`src/rtl/alu_share_arbiter.sv`:
```
// Round-robin arbiter sharing one external combinational ALU between two requesters.
// Optional illegal-opcode check enabled by defining ALU_ARB_OPCHECK_EN.
module alu_share_arbiter #(
  parameter int WIDTH = 32,
  parameter int OPW   = 4
) (
  input  logic             clk,
  input  logic             reset,
  input  logic [1:0]       req_valid,
  output logic [1:0]       req_ready,
  input  logic [WIDTH-1:0] req0_a,
  input  logic [WIDTH-1:0] req1_a,
  input  logic [WIDTH-1:0] req0_b,
  input  logic [WIDTH-1:0] req1_b,
  input  logic [OPW-1:0]   req0_op,
  input  logic [OPW-1:0]   req1_op,
  input  logic [4:0]       req0_shf,
  input  logic [4:0]       req1_shf,
  output logic [WIDTH-1:0] alu_srca,
  output logic [WIDTH-1:0] alu_srcb,
  output logic [OPW-1:0]   alu_op,
  output logic [4:0]       alu_shf,
  input  logic [WIDTH-1:0] alu_out,
  output logic [1:0]       rsp_valid,
  input  logic [1:0]       rsp_ready,
  output logic [WIDTH-1:0] rsp_data,
  output logic             rsp_err,
  output logic             busy
);

  typedef enum logic [1:0] {
    ST_IDLE = 2'd0,
    ST_EXEC = 2'd1,
    ST_RESP = 2'd2
  } state_t;

  state_t           r_state;
  logic             r_prio;
  logic             r_owner;
  logic [WIDTH-1:0] r_srca;
  logic [WIDTH-1:0] r_srcb;
  logic [OPW-1:0]   r_op;
  logic [4:0]       r_shf;
  logic [1:0]       r_rsp_valid;
  logic [WIDTH-1:0] r_rsp_data;
  logic             r_busy;

  logic             w_winner;
  logic             w_grant;
  logic             w_rsp_done;
  logic [WIDTH-1:0] w_sel_a;
  logic [WIDTH-1:0] w_sel_b;
  logic [OPW-1:0]   w_sel_op;
  logic [4:0]       w_sel_shf;

  // Contention goes to the prio requester; otherwise the lone valid one wins.
  assign w_winner   = (&req_valid) ? r_prio : req_valid[1];
  assign w_grant    = (r_state == ST_IDLE) && (|req_valid);
  assign w_rsp_done = (r_state == ST_RESP) && rsp_ready[r_owner];

  assign w_sel_a   = w_winner ? req1_a   : req0_a;
  assign w_sel_b   = w_winner ? req1_b   : req0_b;
  assign w_sel_op  = w_winner ? req1_op  : req0_op;
  assign w_sel_shf = w_winner ? req1_shf : req0_shf;

  // Gated by reset so every output reads 0 while reset is held.
  assign req_ready = (w_grant && !reset) ? (w_winner ? 2'b10 : 2'b01) : 2'b00;

  assign alu_srca  = r_srca;
  assign alu_srcb  = r_srcb;
  assign alu_op    = r_op;
  assign alu_shf   = r_shf;
  assign rsp_valid = r_rsp_valid;
  assign rsp_data  = r_rsp_data;
  assign busy      = r_busy;

`ifdef ALU_ARB_OPCHECK_EN
  logic r_illegal;
  logic r_rsp_err;

  assign rsp_err = r_rsp_err;

  always_ff @(posedge clk or posedge reset) begin
    if (reset) begin
      r_illegal <= 1'b0;
      r_rsp_err <= 1'b0;
    end else begin
      if (w_grant) begin
        r_illegal <= (w_sel_op > OPW'(2));
      end
      if (r_state == ST_EXEC) begin
        r_rsp_err <= r_illegal;
      end
    end
  end
`else
  assign rsp_err = 1'b0;
`endif

  // NOTE: state is updated only with non-blocking assignments so every register
  // samples pre-edge values regardless of statement order.
  always_ff @(posedge clk or posedge reset) begin
    if (reset) begin
      r_state     <= ST_IDLE;
      r_prio      <= 1'b0;
      r_owner     <= 1'b0;
      r_srca      <= '0;
      r_srcb      <= '0;
      r_op        <= '0;
      r_shf       <= '0;
      r_rsp_valid <= 2'b00;
      r_rsp_data  <= '0;
      r_busy      <= 1'b0;
    end else begin
      unique case (r_state)
        ST_IDLE: begin
          if (w_grant) begin
            r_srca  <= w_sel_a;
            r_srcb  <= w_sel_b;
            r_op    <= w_sel_op;
            r_shf   <= w_sel_shf;
            r_owner <= w_winner;
            r_busy  <= 1'b1;
            r_state <= ST_EXEC;
          end
        end
        ST_EXEC: begin
`ifdef ALU_ARB_OPCHECK_EN
          r_rsp_data <= r_illegal ? '0 : alu_out;
`else
          r_rsp_data <= alu_out;
`endif
          r_rsp_valid <= r_owner ? 2'b10 : 2'b01;
          r_state     <= ST_RESP;
        end
        ST_RESP: begin
          if (w_rsp_done) begin
            r_rsp_valid <= 2'b00;
            r_busy      <= 1'b0;
            r_prio      <= ~r_owner;
            r_state     <= ST_IDLE;
          end
        end
        default: begin
          r_state <= ST_IDLE;
        end
      endcase
    end
  end

endmodule
```
`config.mk`:
```
export PLATFORM = asap7
export DESIGN_NAME = alu_share_arbiter
export DESIGN_NICKNAME = d
export VERILOG_FILES = /design/src/rtl/alu_share_arbiter.sv
export SDC_FILE = /design/constraint.sdc
export NUM_CORES = 1
export LEC_CHECK = 0
export BUFFER_PORTS_ARGS = -buffer_cell BUFx2_ASAP7_75t_R
export CORE_UTILIZATION = 45
export CORNER = BC
export CTS_CLUSTER_SIZE = 28
export DETAILED_ROUTE_END_ITERATION = 10
export PLACE_DENSITY = 0.84
export SYNTH_ARGS = -nofsm -noshare
export SYNTH_HDL_FRONTEND = slang
export SYNTH_SLANG_ARGS = --single-unit
```
`constraint.sdc`:
```
# times in ps, capacitances in fF
create_clock -name clk -period 535 [get_ports clk]
set_input_delay 107 -clock clk [delete_from_list [all_inputs] [get_ports clk]]
set_output_delay 107 -clock clk [all_outputs]
set_load 1 [all_outputs]
```
`asap7_excerpts/config.mk`:
```
# Some lines of asap7/config.mk
# The design's config.mk overrides what is set with ?=.
export DONT_USE_CELLS          = *x1p*_ASAP7* *xp*_ASAP7*
export DONT_USE_CELLS          += SDF* ICG*
export IO_PLACER_H             ?= M4
export IO_PLACER_V             ?= M5
export MIN_ROUTING_LAYER       ?= M2
export MIN_CLK_ROUTING_LAYER   ?= M4
export MAX_ROUTING_LAYER       ?= M7
```
`asap7_excerpts/tech.lef`:
```
# Some lines of asap7/lef/asap7_tech_1x_201209.lef
LAYER M2
  TYPE ROUTING ;
  DIRECTION HORIZONTAL ;
  WIDTH 0.018 ;
  PITCH 0.045 0.036 ;
END M2
LAYER M3
  TYPE ROUTING ;
  DIRECTION VERTICAL ;
  PITCH 0.036 ;
  WIDTH 0.018 ;
END M3
LAYER M4
  TYPE ROUTING ;
  DIRECTION HORIZONTAL ;
  PITCH 0.048 ;
  WIDTH 0.024 ;
END M4
LAYER M5
  TYPE ROUTING ;
  DIRECTION VERTICAL ;
  PITCH 0.048 ;
  WIDTH 0.024 ;
END M5
LAYER M6
  TYPE ROUTING ;
  DIRECTION HORIZONTAL ;
  PITCH 0.064 ;
  WIDTH 0.032 ;
END M6
LAYER M7
  TYPE ROUTING ;
  DIRECTION VERTICAL ;
  PITCH 0.064 ;
  WIDTH 0.032 ;
  TYPE ROUTING ;
  DIRECTION VERTICAL ;
END M7
# Some lines of asap7/lef/asap7sc7p5t_28_R_1x_220121a.lef
SITE asap7sc7p5t
  CLASS CORE ;
  SIZE 0.054 BY 0.270 ;
END asap7sc7p5t
```
`asap7_excerpts/setRC.tcl`:
```
# Some lines of asap7/setRC.tcl
# Resistance in kohm and capacitance in fF, per um of wire. Final timing uses extracted values instead.
set_layer_rc -layer M2 -resistance 4.62311E-02 -capacitance 1.84542E-01
set_layer_rc -layer M3 -resistance 3.63251E-02 -capacitance 1.53955E-01
set_layer_rc -layer M4 -resistance 2.03083E-02 -capacitance 1.89434E-01
set_layer_rc -layer M5 -resistance 1.93005E-02 -capacitance 1.71593E-01
set_layer_rc -layer M6 -resistance 1.18619E-02 -capacitance 1.76146E-01
set_layer_rc -layer M7 -resistance 1.25311E-02 -capacitance 1.47030E-01
set_wire_rc -signal -resistance 3.23151E-02 -capacitance 1.73323E-01
set_wire_rc -clock -resistance 5.13971E-02 -capacitance 1.44549E-01
```
`asap7_excerpts/cells.lib`:
```
/* Parts of the Liberty data used for synthesis and timing (excerpt, values as in the source). It
   holds, for a selection of cell families, the type with the most total area after synthesis (run
   1). Some cells of the worst setup path after layout (run 1) are included. Delay tables are given
   for some arcs of that path, cut to the rows and columns near its slews and loads. Where several
   tables fit an arc's edges, the slowest sets its delay; tables that set no delay on this path are
   left out. The other tables are samples, cut to their first index points. All files have the units
   and conditions of the first. Everything else is left out. */
/* asap7/lib/NLDM/asap7sc7p5t_AO_RVT_FF_nldm_211120.lib.gz */
library (asap7sc7p5t_AO_RVT_FF_nldm_211120) {
  delay_model : table_lookup;
  capacitive_load_unit (1,ff);
  leakage_power_unit : "1pW";
  time_unit : "1ps";
  voltage_unit : "1V";
  nom_temperature : 0;
  nom_voltage : 0.77;
  operating_conditions (PVT_0P77V_0C) {
    process : 1;
    temperature : 0;
    voltage : 0.77;
  }
  cell (AO21x1_ASAP7_75t_R) {
    area : 0.08748;
    leakage_power () {
      value : 82.0151;
    }
    pin (Y) {
      direction : output;
      function : "(A1 * A2) + (B)";
    }
    pin (A1) {
      direction : input;
      capacitance : 0.620008;
      rise_capacitance : 0.620008;
      fall_capacitance : 0.611597;
    }
    pin (A2) {
      direction : input;
      capacitance : 0.634173;
      rise_capacitance : 0.634173;
      fall_capacitance : 0.634001;
    }
    pin (B) {
      direction : input;
      capacitance : 0.634463;
      rise_capacitance : 0.626818;
      fall_capacitance : 0.634463;
    }
  }
}
/* asap7/lib/NLDM/asap7sc7p5t_INVBUF_RVT_FF_nldm_220122.lib.gz */
library (asap7sc7p5t_INVBUF_RVT_FF_nldm_211120) {
  lu_table_template (delay_template_7x7_x1) {
    variable_1 : input_net_transition;
    variable_2 : total_output_net_capacitance;
  }
  cell (BUFx3_ASAP7_75t_R) {
    area : 0.08748;
    pin (Y) {
      direction : output;
      function : "A";
      timing () {
        related_pin : "A";
        timing_sense : positive_unate;
        timing_type : combinational;
        cell_rise (delay_template_7x7_x1) {
          index_1 ("5, 10, 20");
          index_2 ("23.04, 46.08");
          values ( \
            "31.7658, 52.1587", \
            "33.2555, 53.6453", \
            "35.9459, 56.3511" \
          );
        }
      }
    }
    pin (A) {
      direction : input;
      capacitance : 0.693513;
      rise_capacitance : 0.693366;
      fall_capacitance : 0.693513;
    }
  }
  cell (INVx1_ASAP7_75t_R) {
    area : 0.04374;
    pin (Y) {
      direction : output;
      function : "!A";
      timing () {
        related_pin : "A";
        timing_sense : negative_unate;
        timing_type : combinational;
        cell_rise (delay_template_7x7_x1) {
          index_1 ("5, 10, 20");
          index_2 ("0.72, 1.44, 2.88");
          values ( \
            "5.14806, 7.10554, 10.9386", \
            "6.61307, 8.77241, 12.5882", \
            "8.68634, 11.5546, 16.0743" \
          );
        }
      }
    }
    pin (A) {
      direction : input;
      capacitance : 0.683716;
      rise_capacitance : 0.683678;
      fall_capacitance : 0.683716;
    }
  }
}
/* asap7/lib/NLDM/asap7sc7p5t_OA_RVT_FF_nldm_211120.lib.gz */
library (asap7sc7p5t_OA_RVT_FF_nldm_211120) {
  lu_table_template (delay_template_7x7_x1) {
    variable_1 : input_net_transition;
    variable_2 : total_output_net_capacitance;
  }
  power_lut_template (power_template_7x7_x1) {
    variable_1 : input_transition_time;
    variable_2 : total_output_net_capacitance;
  }
  cell (OA22x2_ASAP7_75t_R) {
    area : 0.1458;
    leakage_power () {
      value : 128.565;
    }
    pin (Y) {
      direction : output;
      function : "(A1 * B1) + (A1 * B2) + (A2 * B1) + (A2 * B2)";
      internal_power () {
        related_pin : "B2";
        when : "(!A1 * A2 * !B1)";
        rise_power (power_template_7x7_x1) {
          index_1 ("5, 10");
          index_2 ("1.44, 2.88");
          values ( \
            "0.218163, 0.227739", \
            "0.212328, 0.221526" \
          );
        }
      }
    }
    pin (A1) {
      direction : input;
      capacitance : 0.610814;
      rise_capacitance : 0.603169;
      fall_capacitance : 0.610814;
    }
    pin (A2) {
      direction : input;
      capacitance : 0.649591;
      rise_capacitance : 0.649288;
      fall_capacitance : 0.649591;
    }
    pin (B1) {
      direction : input;
      capacitance : 0.563203;
      rise_capacitance : 0.563203;
      fall_capacitance : 0.562858;
    }
    pin (B2) {
      direction : input;
      capacitance : 0.618206;
      rise_capacitance : 0.618206;
      fall_capacitance : 0.611621;
    }
  }
  cell (OAI21x1_ASAP7_75t_R) {
    area : 0.11664;
    pin (Y) {
      direction : output;
      function : "(!A1 * !A2) + (!B)";
      timing () {
        related_pin : "B";
        timing_sense : negative_unate;
        timing_type : combinational;
        when : "(!A1 * A2)";
        cell_fall (delay_template_7x7_x1) {
          index_1 ("5, 10");
          index_2 ("0.72, 1.44");
          values ( \
            "6.41503, 7.94793", \
            "7.78411, 9.36725" \
          );
        }
      }
    }
    pin (A1) {
      direction : input;
      capacitance : 1.23921;
      rise_capacitance : 1.23921;
      fall_capacitance : 1.22492;
    }
    pin (A2) {
      direction : input;
      capacitance : 1.07892;
      rise_capacitance : 1.07761;
      fall_capacitance : 1.07892;
    }
    pin (B) {
      direction : input;
      capacitance : 1.37889;
      rise_capacitance : 1.37827;
      fall_capacitance : 1.37889;
    }
  }
}
/* asap7/lib/NLDM/asap7sc7p5t_SIMPLE_RVT_FF_nldm_211120.lib.gz */
library (asap7sc7p5t_SIMPLE_RVT_FF_nldm_250407) {
  lu_table_template (delay_template_7x7) {
    variable_1 : input_net_transition;
    variable_2 : total_output_net_capacitance;
  }
  cell (AND2x4_ASAP7_75t_R) {
    area : 0.1458;
    pin (Y) {
      direction : output;
      function : "(A * B)";
      timing () {
        related_pin : "B";
        timing_sense : positive_unate;
        timing_type : combinational;
        cell_rise (delay_template_7x7) {
          index_1 ("40, 80, 160");
          index_2 ("2.88, 5.76");
          values ( \
            "21.4356, 23.9774", \
            "25.8018, 28.368", \
            "31.0228, 33.8" \
          );
        }
      }
    }
    pin (A) {
      direction : input;
      capacitance : 1.12829;
      rise_capacitance : 1.12829;
      fall_capacitance : 1.10568;
    }
    pin (B) {
      direction : input;
      capacitance : 1.0873;
      rise_capacitance : 1.08537;
      fall_capacitance : 1.0873;
    }
  }
}
/* asap7/lib/NLDM/asap7sc7p5t_SEQ_RVT_FF_nldm_220123.lib */
library (asap7sc7p5t_SEQ_RVT_FF_nldm_220123) {
  power_lut_template (passive_power_template_7x1) {
    variable_1 : input_transition_time;
  }
  cell (DFFASRHQNx1_ASAP7_75t_R) {
    area : 0.37908;
    leakage_power () {
      value : 190.671;
    }
    pin (QN) {
      direction : output;
      function : "IQN";
    }
    pin (CLK) {
      direction : input;
      capacitance : 0.503152;
      rise_capacitance : 0.503152;
      fall_capacitance : 0.502958;
      internal_power () {
        when : "(!D * !RESETN * !SETN * !QN)";
        rise_power (passive_power_template_7x1) {
          index_1 ("5, 10");
          values ( \
            "0.3345, 0.32966" \
          );
        }
      }
    }
    pin (D) {
      direction : input;
      capacitance : 0.623429;
      rise_capacitance : 0.623429;
      fall_capacitance : 0.620511;
    }
    pin (RESETN) {
      direction : input;
      capacitance : 0.802909;
      rise_capacitance : 0.802909;
      fall_capacitance : 0.800303;
    }
    pin (SETN) {
      direction : input;
      capacitance : 1.16446;
      rise_capacitance : 1.16211;
      fall_capacitance : 1.16446;
    }
    ff (IQN,IQNN) {
      clear : "!SETN";
      clocked_on : "CLK";
      next_state : "!D";
      preset : "!RESETN";
    }
  }
}
```
# Yosys cells after proc, flatten, opt, wreduce, memory -nomap -nowiden
# Index checks and enable logic that the tools add are counted.
[word_totals]
in_bits = 184
output_inout_bits = 111
elab_cells = 47
ff_bits = 112
[classes]
muxes = 17
reduce_logical = 14
order_cmp = 1
eq_ne = 4
bitwise_logic = 1
[op_table]
columns = ["operator", "count"]
rows = [
  ["two-way mux 32 bit", 2],
  ["two-way mux 2 bit", 5],
  ["AND reduction 2 bit", 5],
  ["one-hot mux 2 bit (3 select lines)", 1],
  ["two-way mux 1 bit", 5],
  ["two-way mux 5 bit", 1],
  ["two-way mux 4 bit", 1],
  ["inequality test 2 bit, second input constant", 2],
  ["one-hot mux 2 bit (2 select lines)", 1],
  ["nonzero test 2 bit", 2],
  ["logical AND 1 bit", 3],
  ["AND reduction 3 bit", 1],
  ["== test 2 x 1 -> 1 bit, second input constant", 1],
  ["== test 2 bit, second input constant", 1],
  ["zero test 2 bit", 1],
  ["less-than comparator 1 x 2 -> 1 bit, second input constant", 1],
  ["one-hot mux 1 bit (2 select lines)", 1],
  ["OR reduction 2 bit", 1],
  ["zero test 1 bit", 1],
  ["NOT 1 bit", 1],
]

# Longest topological paths before layout
# Gate-level depths: netlist (run 1).
[depth]
ltp_word = 5
ltp_mapped = 7
mapped_depth_nobuf = 4

# Worst setup path before layout (run 1)
# OpenSTA, ideal clock, no wires.
[synth_path]
path_type = "input-to-output"
from = "input port reset"
to = "output port req_ready[1]"
arrival_time_ps = 404.2
t_required_ps = 428.0
cell_stages = 2
path_slack_ps = 23.8
path_buffers = 0
path_cell_list = "INVx1 > AND3x1"
[synth_via]
elab_chain_len = 3
[synth_rtl]
columns = ["element", "line_no", "source"]
rows = [
  ["start, declared", "8", "input logic reset,"],
  ["zero test 1 bit (no line)", "-", ""],
  ["logical AND 1 bit", "67", "assign req_ready = (w_grant && !reset) ? (w_winner ? 2'b10 : 2'b01) : 2'b00;"],
  ["two-way mux 2 bit", "67", ""],
  ["end, declared", "10", "output logic [1:0] req_ready,"],
]
# Every way passes these cells.

# Final worst setup path (run 1)
[layout_path]
from = "register r_state[0]"
to = "output port req_ready[0]"
[layout_via]
elab_chain_len = 4
[layout_rtl]
columns = ["element", "line_no", "source"]
rows = [
  ["start, declared", "37", "state_t r_state;"],
  ["start signal, assigned", "104", "r_state <= ST_IDLE;"],
  ["start signal, assigned", "124", "r_state <= ST_EXEC;"],
  ["start signal, assigned", "134", "r_state <= ST_RESP;"],
  ["zero test 2 bit", "58", "assign w_grant = (r_state == ST_IDLE) && (|req_valid);"],
  ["logical AND 1 bit", "58", ""],
  ["logical AND 1 bit", "67", ""],
  ["two-way mux 2 bit", "67", ""],
]
# Every way passes these cells.

# Cells and area after synthesis (run 1), for the excerpt's cell types
[synth_cells_by_type]
columns = ["lib_cell", "count", "total_area_um2"]
rows = [
  ["DFFASRHQNx1", 112, 42.457],
  ["OA22x2", 73, 10.643],
  ["AO21x1", 79, 6.911],
  ["INVx1", 115, 5.030],
  ["BUFx3", 6, 0.525],
  ["OAI21x1", 2, 0.233],
  ["AND2x4", 1, 0.146],
  ["other types (14)", 190, 17.102],
  ["all cells", 578, 83.048],
]

# Worst setup path after layout (run 1), arc by arc
# With extracted wires. A load is pins plus wire; the timer also models wire resistance, so a delay can differ from the table's value at that load.
[layout_path_start]
path_type = "reg-to-output"
launch_clock_arrival_ps = 49.7
[layout_path_arcs]
columns = ["lib_cell", "arc", "edge_in_out", "input_wire_delay_ps", "input_transition_ps", "fanout", "output_load_fF", "arc_delay_ps", "out_arrival_ps"]
rows = [
  ["DFFASRHQNx1", "CLK -> QN", "rise -> rise", 0.0, 23.2, 1, 0.71, 41.7, 91.4],
  ["BUFx3", "A -> Y", "rise -> rise", 0.0, 13.0, 36, 28.42, 26.9, 118.4],
  ["AND2x4", "B -> Y", "rise -> rise", 18.3, 85.5, 1, 1.58, 25.0, 161.6],
  ["OAI21x1", "B -> Y", "rise -> fall", 0.2, 8.5, 1, 1.39, 8.8, 170.6],
  ["BUFx6f", "A -> Y", "fall -> fall", 0.1, 11.2, 77, 65.42, 20.4, 191.1],
  ["OR3x1", "C -> Y", "fall -> fall", 64.1, 205.3, 1, 0.85, 39.3, 294.6],
  ["INVx1", "A -> Y", "fall -> rise", 0.1, 12.0, 1, 0.67, 6.9, 301.6],
  ["BUFx2", "A -> Y", "rise -> rise", 0.1, 7.7, 1, 1.28, 13.4, 315.0],
]
[layout_capture]
arrival_time_ps = 315.1
t_required_ps = 428.0
path_slack_ps = 112.9

==> run_results.csv, run 1 <==
group,metric,value,unit
timing,fin_crit,422,ps
synthesis,synth_seq_cells,112,
routing,routed_via_density,6.45,
synthesis,syn_avg_cell_area,0.144,sq um
routing,first_iter_violations,219,
global_route,grt_pass1_vias,6389,
critical_path,worstPathMaxFanout,77,
clocking,cts_resized,0,
synthesis,yosys-top-cells-area,"DFFASRHQNx1 51%, OA22x2 13%, AO21x1 8.3%, AND2x2 8.2%, INVx1 6.1%",
floorplan,die-area,243,sq um
placement,port_buffers,293,
floorplan,die_w,15.6,um
outcome,outcome,"finished clean",
global_route,grt_max_degree,78,
clocking,clk_path_buf_depth,2,
floorplan,start_util,45.4,%
critical_path,cp-start-kind,"register",
floorplan,core,183,sq um
timing,hold_viol,0,
timing,grt_setup_unrepaired,"false",
placement,gp_congestion,0.584,
routing,wl_per_cell,1.99,um
clocking,cts_made_buffers,9,
routing,vias,6856,
min_path,hold_class,"register to register",
timing,fmax,2.37,GHz
synthesis,synth_top_cell_by_area,"DFFASRHQNx1",
final_layout,n_antenna_cell,0,
timing,fin_crit_sh,78.9,%
final_layout,nFillCells,981,
clocking,hold_buffers,0,
clocking,clock-sinks,112,
final_layout,drive_gt1_share,52.1,%
placement,pre_cts_slack,190,ps
routing,wl,2120,um
synthesis,syn_area,83.0,sq um
synthesis,synth.distinct_cells,21,
final_layout,layout.cells.non_filler,1063,
floorplan,die_y,15.6,um
timing,setup_ws,113,ps
timing,finClkSkew,3.42,ps
pwr,power_density,15600,nW/um^2
global_route,grt.overflow.total,0,
synthesis,yosys-top-cells-count,"115 x INVx1, 112 x DFFASRHQNx1, 79 x AO21x1",
synthesis,async_reset_ff_share,100,%
critical_path,crit_path_end_kind,"output port",
routing,drc,0,
clocking,clockRootBuffer,"BUFx4",
run,cap_violations,0,
timing,slew_headroom,30.3,%
synthesis,ys.flop_type,"DFFASRHQNx1",
clocking,cts_setup_buffers,0,
synthesis,yosysSeqAreaShare,51.1,%
timing,tns,0,ps
final_layout,syn_to_final_growth,34.1,%
clocking,clk_latency,50,ps
floorplan,io_pins,295,
pwr,p_leak,0.0522,uW
timing,tightest_slew,223,ps
pwr,max-vdd-ir-drop,3.55,mV
floorplan,row_count,50,
placement,post-place-cells,1047,
routing,first_pass_iters,4,
timing,drv_slew,0,
synthesis,synth_most_common_cell,"INVx1",
final_layout,final_core_util,60.9,%
synthesis,yosys_warnings,1,
synthesis,postSynthCellCount,578,
critical_path,worstPathArrival,315,ps
placement,dp_hpwl,1550,um
global_route,grt_util_all_layers,10.5,%
final_layout,fin_nets,1142,
clocking,tritoncts,"done",
global_route,grt_pass1_wl,3280,um
clocking,clk_pin_slew,24,ps
critical_path,path_class,"register to output port",
routing,ant_nets,0,
critical_path,cp.required,428,ps
clocking,h-tree-depth,3,
synthesis,synth_top_area_share,51.1,%
timing,setup_viol,0,
worst max-delay path: stages (launching register included):
cell	delay, ps
DFFASRHQNx1	42
BUFx3	27
AND2x4	25
OAI21x1	9
BUFx6f	20
OR3x1	39
INVx1	7
BUFx2	13
kinds of logic after synthesis:
logic type      count (synthesis)  synth area share, %
simple gates                  116                 12.3
flops                         112                 51.1
buf+inv                       158                 10.5
other cells                     2                0.105
compound gates                190                 26.0
state kept, by name (all words and copies together), names as in the netlist:
name	cells
alu_srcb	32
alu_op	4
r_owner	1
alu_shf	5
rsp_valid	2
busy	1
r_prio	1
r_state	2
alu_srca	32
rsp_data	32
cells in the final DEF, fill, tap and decap left out, drive strengths merged:
cell type / count
TIELO: 1
TIEHI: 112
AND2: 79
OAI22: 2
DFFASRHQN: 112
AO21: 79
BUF: 310
INV: 120
OA21: 32
AND3: 1
OAI21: 2
AO32: 1
OR3: 33
AOI21: 1
OA22: 73
NAND2: 3
CKINVDC: 2
power breakdown:
part	leakage [uW]	switching (uW)	internal [uW]
registers	0.0137	52.8	572
logic	0.0372	426	514
clock network	0.00138	114	62.6
metal layers:
| metal | vias to the layer above | share of wire, % | track usage [%] | routed length (um) |
|---|---|---|---|---|
| M7 | - | 0 | 0 | 0 |
| M4 | 180 | 16 | 4.46 | 336 |
| M2 | 3526 | 33 | 23.9 | 701 |
| M5 | 2 | 9.1 | 5.67 | 192 |
| M3 | 623 | 42 | 18.3 | 885 |
| M6 | 0 | 0 | 0 | 0 |
| M1 | 2525 | - | - | - |
worst paths after layout:
kind | end | depth (start not counted) | slack, ps | from
setup / recovery | req_ready[0] | 7 | 113 | r_state[0]
hold / removal | busy | 1 | 40 | busy
setup reg to reg | alu_srca[26] | 7 | 222 | r_state[0]
hold reg to reg | busy | 1 | 40 | busy
max in group asynchronous | rsp_data[12] | 4 | 338 | reset
min in group asynchronous | alu_srca[5] | 3 | 88 | reset
metrics by stage:
stage / power [uW] / cell area, sq um / hold WS, ps
2_1_floorplan: 1320 / 87.9 / 37.1
3_3_place_gp: 1550 / 109 / 38.4
3_5_place_dp: 1560 / 109 / 39.1
4_1_cts: 1730 / 111 / 39.8
5_1_grt: 1800 / 111 / 41.6
6_report: 1740 / 111 / 40.2
cell type report:
type,count,area (sq um),share of cell area (%)
Clock buffer,10,1.15,1.03
Sequential cell,112,42.5,38.1
Tie cell,113,4.94,4.44
Tap cell,100,2.92,2.62
Timing Repair Buffer,300,22.0,19.8
Clock inverter,6,1.02,0.916
Inverter,116,5.10,4.58
Multi-Input combinational cell,306,31.8,28.5
No activity file was read; power rests on OpenSTA's default activity.
==> inputs of run 2 (changes only) <==
--- a/config.mk
+++ b/config.mk
@@ -5,12 +5,13 @@
 export SDC_FILE = /design/constraint.sdc
 export NUM_CORES = 1
 export LEC_CHECK = 0
+export ABC_AREA = 1
 export BUFFER_PORTS_ARGS = -buffer_cell BUFx2_ASAP7_75t_R
 export CORE_UTILIZATION = 45
 export CORNER = BC
 export CTS_CLUSTER_SIZE = 28
 export DETAILED_ROUTE_END_ITERATION = 10
-export PLACE_DENSITY = 0.84
+export PLACE_DENSITY = 0.83
 export SYNTH_ARGS = -nofsm -noshare
 export SYNTH_HDL_FRONTEND = slang
 export SYNTH_SLANG_ARGS = --single-unit
==> constraint.sdc (replaced) <==
# times in ps, capacitances in fF
create_clock -name clk -period 440 [get_ports clk]
set_input_delay 88 -clock clk [delete_from_list [all_inputs] [get_ports clk]]
set_output_delay 88 -clock clk [all_outputs]
set_load 1 [all_outputs]
==> run 2 against run 1 <==
  * Die area up 7.0%
  * Wire length up 5.3%
  * Clock power up 14%
  * Worst hold slack better by 2.6 ps
  * Flip-flop and latch count unchanged
  * Non-clock buffer count up 3
  * Sequential share of layout area down 2.0 points
  * Final area up 5.6%
  * Synthesized cell count up 13%
  * Critical path depth unchanged
  * Register-to-register slack worse by 60 ps
  * Critical path type is now input port to output port
  * Critical endpoint unchanged
==> run_results.csv, run 2 <==
group,metric,value,unit
outcome,outcome,"finished clean",
routing,wl_per_cell,1.94,um
timing,tightest_slew,254,ps
timing,fin_crit_sh,68.7,%
floorplan,die-area,260,sq um
clocking,clockRootBuffer,"BUFx4",
placement,post-place-cells,1131,
critical_path,r2r-start,"r_state[0]",
routing,drc,0,
critical_path,path_buf_inv,5,
synthesis,synth_top_cell_by_area,"DFFASRHQNx1",
routing,wl,2230,um
timing,fin_crit,302,ps
clocking,clk_path_buf_depth,2,
global_route,grt_max_degree,74,
placement,gp_congestion,0.568,
clocking,cts_resized,0,
timing,whs,42.7,ps
critical_path,worstPathArrival,214,ps
routing,first_iter_violations,150,
pwr,power_density,18500,nW/um^2
clocking,clk_latency,51,ps
final_layout,nFillCells,1099,
critical_path,path_class,"input port to output port",
synthesis,yosysSeqAreaShare,47.3,%
synthesis,async_reset_ff_share,100,%
timing,hold_viol,0,
routing,drt-m2-wl,705,um
min_path,hold_class,"input port to async pin",
pwr,max-vdd-ir-drop,5.35,mV
floorplan,die_w,16.1,um
synthesis,synth_xor_area_share,0,%
synthesis,synth_seq_cells,112,
synthesis,syn_avg_cell_area,0.137,sq um
critical_path,cp_common_cell,"BUFx2",
pwr,p_leak,0.0510,uW
floorplan,die_y,16.1,um
timing,grt_setup_unrepaired,"false",
clocking,tritoncts,"done",
routing,route.m4.wl,281,um
floorplan,io_pins,295,
critical_path,worstPathMaxFanout,38,
clocking,hold_buffers,0,
timing,setup_viol,0,
critical_path,crit_path_end_kind,"output port",
synthesis,synth-compound-area-share,23.0,%
routing,vias,7046,
critical_path,crit_chain,"BUFx2 > INVx1 > AOI21x1 > BUFx6f > INVx2 > AND3x1 > BUFx2",
final_layout,layout.cells.non_filler,1147,
timing,finClkSkew,4.02,ps
synthesis,synth.distinct_cells,18,
clocking,clock-sinks,112,
floorplan,row_count,52,
final_layout,final_cell_mix,"293 x BUFx2, 148 x OAI21x1, 114 x INVx1",
final_layout,drive_gt1_share,31.2,%
final_layout,fin_nets,1222,
timing,slew_headroom,20.7,%
synthesis,yosys.area_share.adder,0,%
floorplan,core,198,sq um
global_route,grt.overflow.total,0,
clocking,cts_made_buffers,9,
critical_path,crit_slowest_cell,"INVx2",
timing,fmax,3.31,GHz
placement,pre_cts_slack,136,ps
clocking,h-tree-depth,3,
final_layout,final_common_cell,"BUFx2",
critical_path,slowest_delay,29,ps
floorplan,start_util,45.4,%
timing,setup_ws,138,ps
placement,port_buffers,293,
clocking,cts_setup_buffers,0,
synthesis,synthSimpleGateAreaFrac,19.2,%
final_layout,n_antenna_cell,0,
global_route,grt_pass1_wl,3500,um
synthesis,yosys-top-cells-count,"148 x OAI21x1, 116 x INVx1, 112 x DFFASRHQNx1",
synthesis,yosys-top-cells-area,"DFFASRHQNx1 47%, OAI21x1 19%, NAND2x1 7.9%, NOR2x1 7.7%, INVx1 5.7%",
critical_path,timing.critical_path.from,"req_valid[1]",
global_route,grt_pass1_vias,6863,
global_route,grt_util_all_layers,10.4,%
routing,ant_nets,0,
run,cap_violations,0,
synthesis,syn_area,89.8,sq um
routing,first_pass_iters,4,
critical_path,cp.required,352,ps
synthesis,postSynthCellCount,656,
timing,drv_slew,0,
critical_path,cp-start-kind,"input port",
critical_path,cpLargestDelayFamily,"buffers and inverters",
timing,tns,0,ps
synthesis,synth_comb_area_leader,"compound AO/OA/AOI/OAI gates",
final_layout,syn_to_final_growth,31.1,%
synthesis,synth_most_common_cell,"OAI21x1",
routing,routed_via_density,6.14,
synthesis,ys.flop_type,"DFFASRHQNx1",
synthesis,yosys_warnings,1,
clocking,clk_pin_slew,25,ps
routing,m3_length,1000,um
placement,dp_hpwl,1680,um
synthesis,synth_top_area_share,47.3,%
==> run 2: worst paths after layout <==
check                      slack, ps      endpoint  cells after the start
setup / recovery                 138  req_ready[0]                      7
hold / removal                    43        r_prio                      2
max in group asynchronous        298   alu_srcb[6]                      3
setup reg to reg                 162  rsp_valid[1]                      5
hold reg to reg                   44        r_prio                      1
min in group clk                  44        r_prio                      1
==> run 2: kinds of logic (layout without fill, tap and decap cells) <==
kind of cell           after synthesis  after routing
AOI/OAI and AO/OA                  186            186
buffers and inverters              160            436
and+or+nand+nor                    196            196
DFF                                112            112
other                                2            113
==> run 2: power by group <==
part / switching (uW) / total, uW / leakage, uW / internal [uW]
combinational: 718 / 1250 / 0.0369 / 528
clock: 140 / 201 / 0.00119 / 61.4
sequential: 62.1 / 732 / 0.0130 / 670
==> run 2: cell type report <==
type                       count  area [sq um]  area share (%)
multi-input combinational    382          37.9            32.2
tie                          113          4.94            4.20
clock inverter                 7         0.860           0.731
clock buffer                   9         0.919           0.781
timing repair buffer         303          22.3            18.9
tap                          104          3.03            2.58
sequential                   112          42.5            36.1
inverter                     117          5.21            4.42
==> run 2: layer usage <==
layer  GRT usage (%)  part of all wire, %  vias to the layer above
M1                 -                    -                     2680
M2              22.1                   32                     3640
M3              19.2                   45                      525
M4              3.99                   13                      201
M5              6.65                   11                        0
M6                 0                    0                        0
M7                 0                    0                        -
==> run 2: metrics by stage <==
step,cell area (sq um),power [uW],util [%]
global placement,116,1970,58.6
global route,118,2260,59.5
finish,118,2180,59.5
CTS,118,2170,59.5
floorplan,94.6,1660,-
detailed placement,116,1980,58.6
==> run 2: worst register-to-register path, stage by stage (launching register included) <==
cell and delay (ps):
DFFASRHQNx1 52, INVx1 8, BUFx3 30, NAND2x1 119, NOR2x1 42, AOI21x1 16
==> inputs of run 3 (changes only) <==
==> constraint.sdc (replaced) <==
# times in ps, capacitances in fF
create_clock -name clk -period 300 [get_ports clk]
set_input_delay 60 -clock clk [delete_from_list [all_inputs] [get_ports clk]]
set_output_delay 60 -clock clk [all_outputs]
set_load 1 [all_outputs]
==> run 3 against run 2 <==
  * Via count increased by 0.35%
  * Register-to-register slack got worse by 84 ps
  * Non-clock buffer count increased by 4
  * Global-route usage decreased by 0.12 points
  * Clock-buffer cell count unchanged
  * Sequential share of layout area decreased by 0.48 points
  * Setup slack got worse by 88 ps
  * Utilization increased by 0.80 points
  * Highest routed layer unchanged
==> run_results.csv, run 3 (same netlist as run 2, synthesis figures left out) <==
group,metric,value,unit
clocking,clockRootBuffer,"BUFx4",
placement,post-place-cells,1135,
global_route,grt_util_all_layers,10.3,%
routing,drc,0,
placement,gp_congestion,0.579,
pwr,p_leak,0.0520,uW
final_layout,final_core_util,60.2,%
global_route,grt_max_degree,108,
clocking,hold_buffers,0,
critical_path,path_class,"register to output port",
pwr,swShare,42.7,%
clocking,cts_setup_buffers,0,
routing,ant_nets,0,
timing,hold_viol,0,
critical_path,timing.rr.end,"alu_srca[26]",
clocking,clk_path_buf_depth,2,
final_layout,drive_gt1_share,31.4,%
run,cap_violations,0,
global_route,busiest_layer,"M2",
routing,vias,7071,
final_layout,nFillCells,1043,
timing,tns,0,ps
final_layout,final_cell_mix,"293 x BUFx2, 148 x OAI21x1, 114 x INVx1",
floorplan,core,198,sq um
routing,wl_per_cell,1.90,um
pwr,max-vdd-ir-drop,8.03,mV
timing,fmax,3.99,GHz
final_layout,fin_nets,1226,
clocking,cts_made_buffers,9,
clocking,clk_latency,50,ps
timing,fin_crit,251,ps
floorplan,die_y,16.1,um
critical_path,cp-start-kind,"register",
global_route,grt_pass1_vias,6868,
global_route,grt_use_m2,22.0,%
timing,drv_slew,0,
outcome,outcome,"finished clean",
critical_path,reg2reg_depth,4,
global_route,grt.overflow.total,0,
final_layout,syn_to_final_growth,32.8,%
timing,finClkSkew,3.06,ps
timing,whs,7.70,ps
critical_path,crit_path_end_kind,"output port",
timing,fin_crit_sh,83.6,%
global_route,use_m4,4.40,%
pwr,power_density,26900,nW/um^2
final_layout,layout.cells.non_filler,1151,
critical_path,worstPathMaxFanout,10,
critical_path,r2r-start,"r_prio",
timing,grt_setup_unrepaired,"false",
routing,first_iter_violations,154,
global_route,m3_usage,19.1,%
pwr,switchingPower,1370,uW
placement,dp_hpwl,1670,um
pwr,power_frac_seq,33.5,%
final_layout,final_common_cell,"BUFx2",
floorplan,die_w,16.1,um
clocking,h-tree-depth,3,
pwr,intPower,1840,uW
final_layout,n_antenna_cell,0,
placement,port_buffers,293,
clocking,clk_pin_slew,26,ps
critical_path,cp.required,240,ps
routing,wl,2190,um
pwr,pwr-share-clk,9.9,%
clocking,clock-sinks,112,
clocking,cts_resized,0,
pwr,combPwrFrac,56.6,%
min_path,hold_class,"input port to async pin",
routing,first_pass_iters,4,
floorplan,start_util,45.4,%
critical_path,ff2ff_setup_slack,79,ps
routing,routed_via_density,6.14,
timing,setup_viol,0,
critical_path,worstPathArrival,191,ps
floorplan,die-area,260,sq um
global_route,grt_pass1_wl,3470,um
timing,tightest_slew,239,ps
floorplan,io_pins,295,
clocking,tritoncts,"done",
timing,slew_headroom,25.2,%
floorplan,row_count,52,
[run 3: cell types whose count changed in the layout (fill, tap and decap cells not counted), sizes merged]
cell / previous run / this run
BUF: 312 / 316
CKINVDC: 1 / 4
INV: 123 / 120
[run 3: routing by layer]
metal / wire length, um / part of all wire (%) / up-vias
M1: - / - / 2688
M2: 717 / 33 / 3641
M3: 996 / 45 / 534
M4: 268 / 12 / 208
M5: 209 / 9.5 / 0
M6: 0 / 0 / 0
M7: 0 / 0 / -
[run 3: worst max path at each step]
stage                             from           end  slack (ps)  cells after the start
after floorplan                  reset  req_ready[0]          20                      2
after global placement    req_valid[1]  req_ready[0]          81                      6
after detailed placement  req_valid[1]  req_ready[0]          81                      6
after CTS                       r_prio  req_ready[0]          47                      4
after global routing            r_prio  req_ready[0]          41                      4
final                           r_prio  req_ready[0]          49                      4
[run 3: cell type report]
class | count | area [sq um] | area share, %
sequential | 112 | 42.5 | 35.6
multi-input combinational | 382 | 37.9 | 31.8
timing repair buffer | 307 | 23.1 | 19.3
inverter | 117 | 5.21 | 4.37
tie | 113 | 4.94 | 4.15
tap | 104 | 3.03 | 2.54
clock inverter | 7 | 1.68 | 1.41
clock buffer | 9 | 0.919 | 0.770
[run 3: stage by stage]
step | total power, uW | setup slack, ps | area [sq um]
2_1_floorplan | 2430 | 20.3 | 94.6
6_report | 3210 | 49.2 | 119
5_1_grt | 3340 | 41.2 | 119
3_5_place_dp | 2900 | 80.6 | 117
4_1_cts | 3210 | 46.9 | 119
3_3_place_gp | 2880 | 81.4 | 117
[run 3: critical path, stage by stage (launching register included)]
cell and delay [ps]:
DFFASRHQNx1 53, AOI21x1 21, INVx2 27, AND3x1 24, BUFx2 14
[run 3: power groups by stage]
stage               clock network, uW  logic [uW]  registers [uW]
detailed placement                  0        1800            1090
finish                            318        1820            1070
floorplan                           0        1350            1080
global placement                    0        1790            1090
CTS                               322        1810            1070
global route                      340        1910            1090
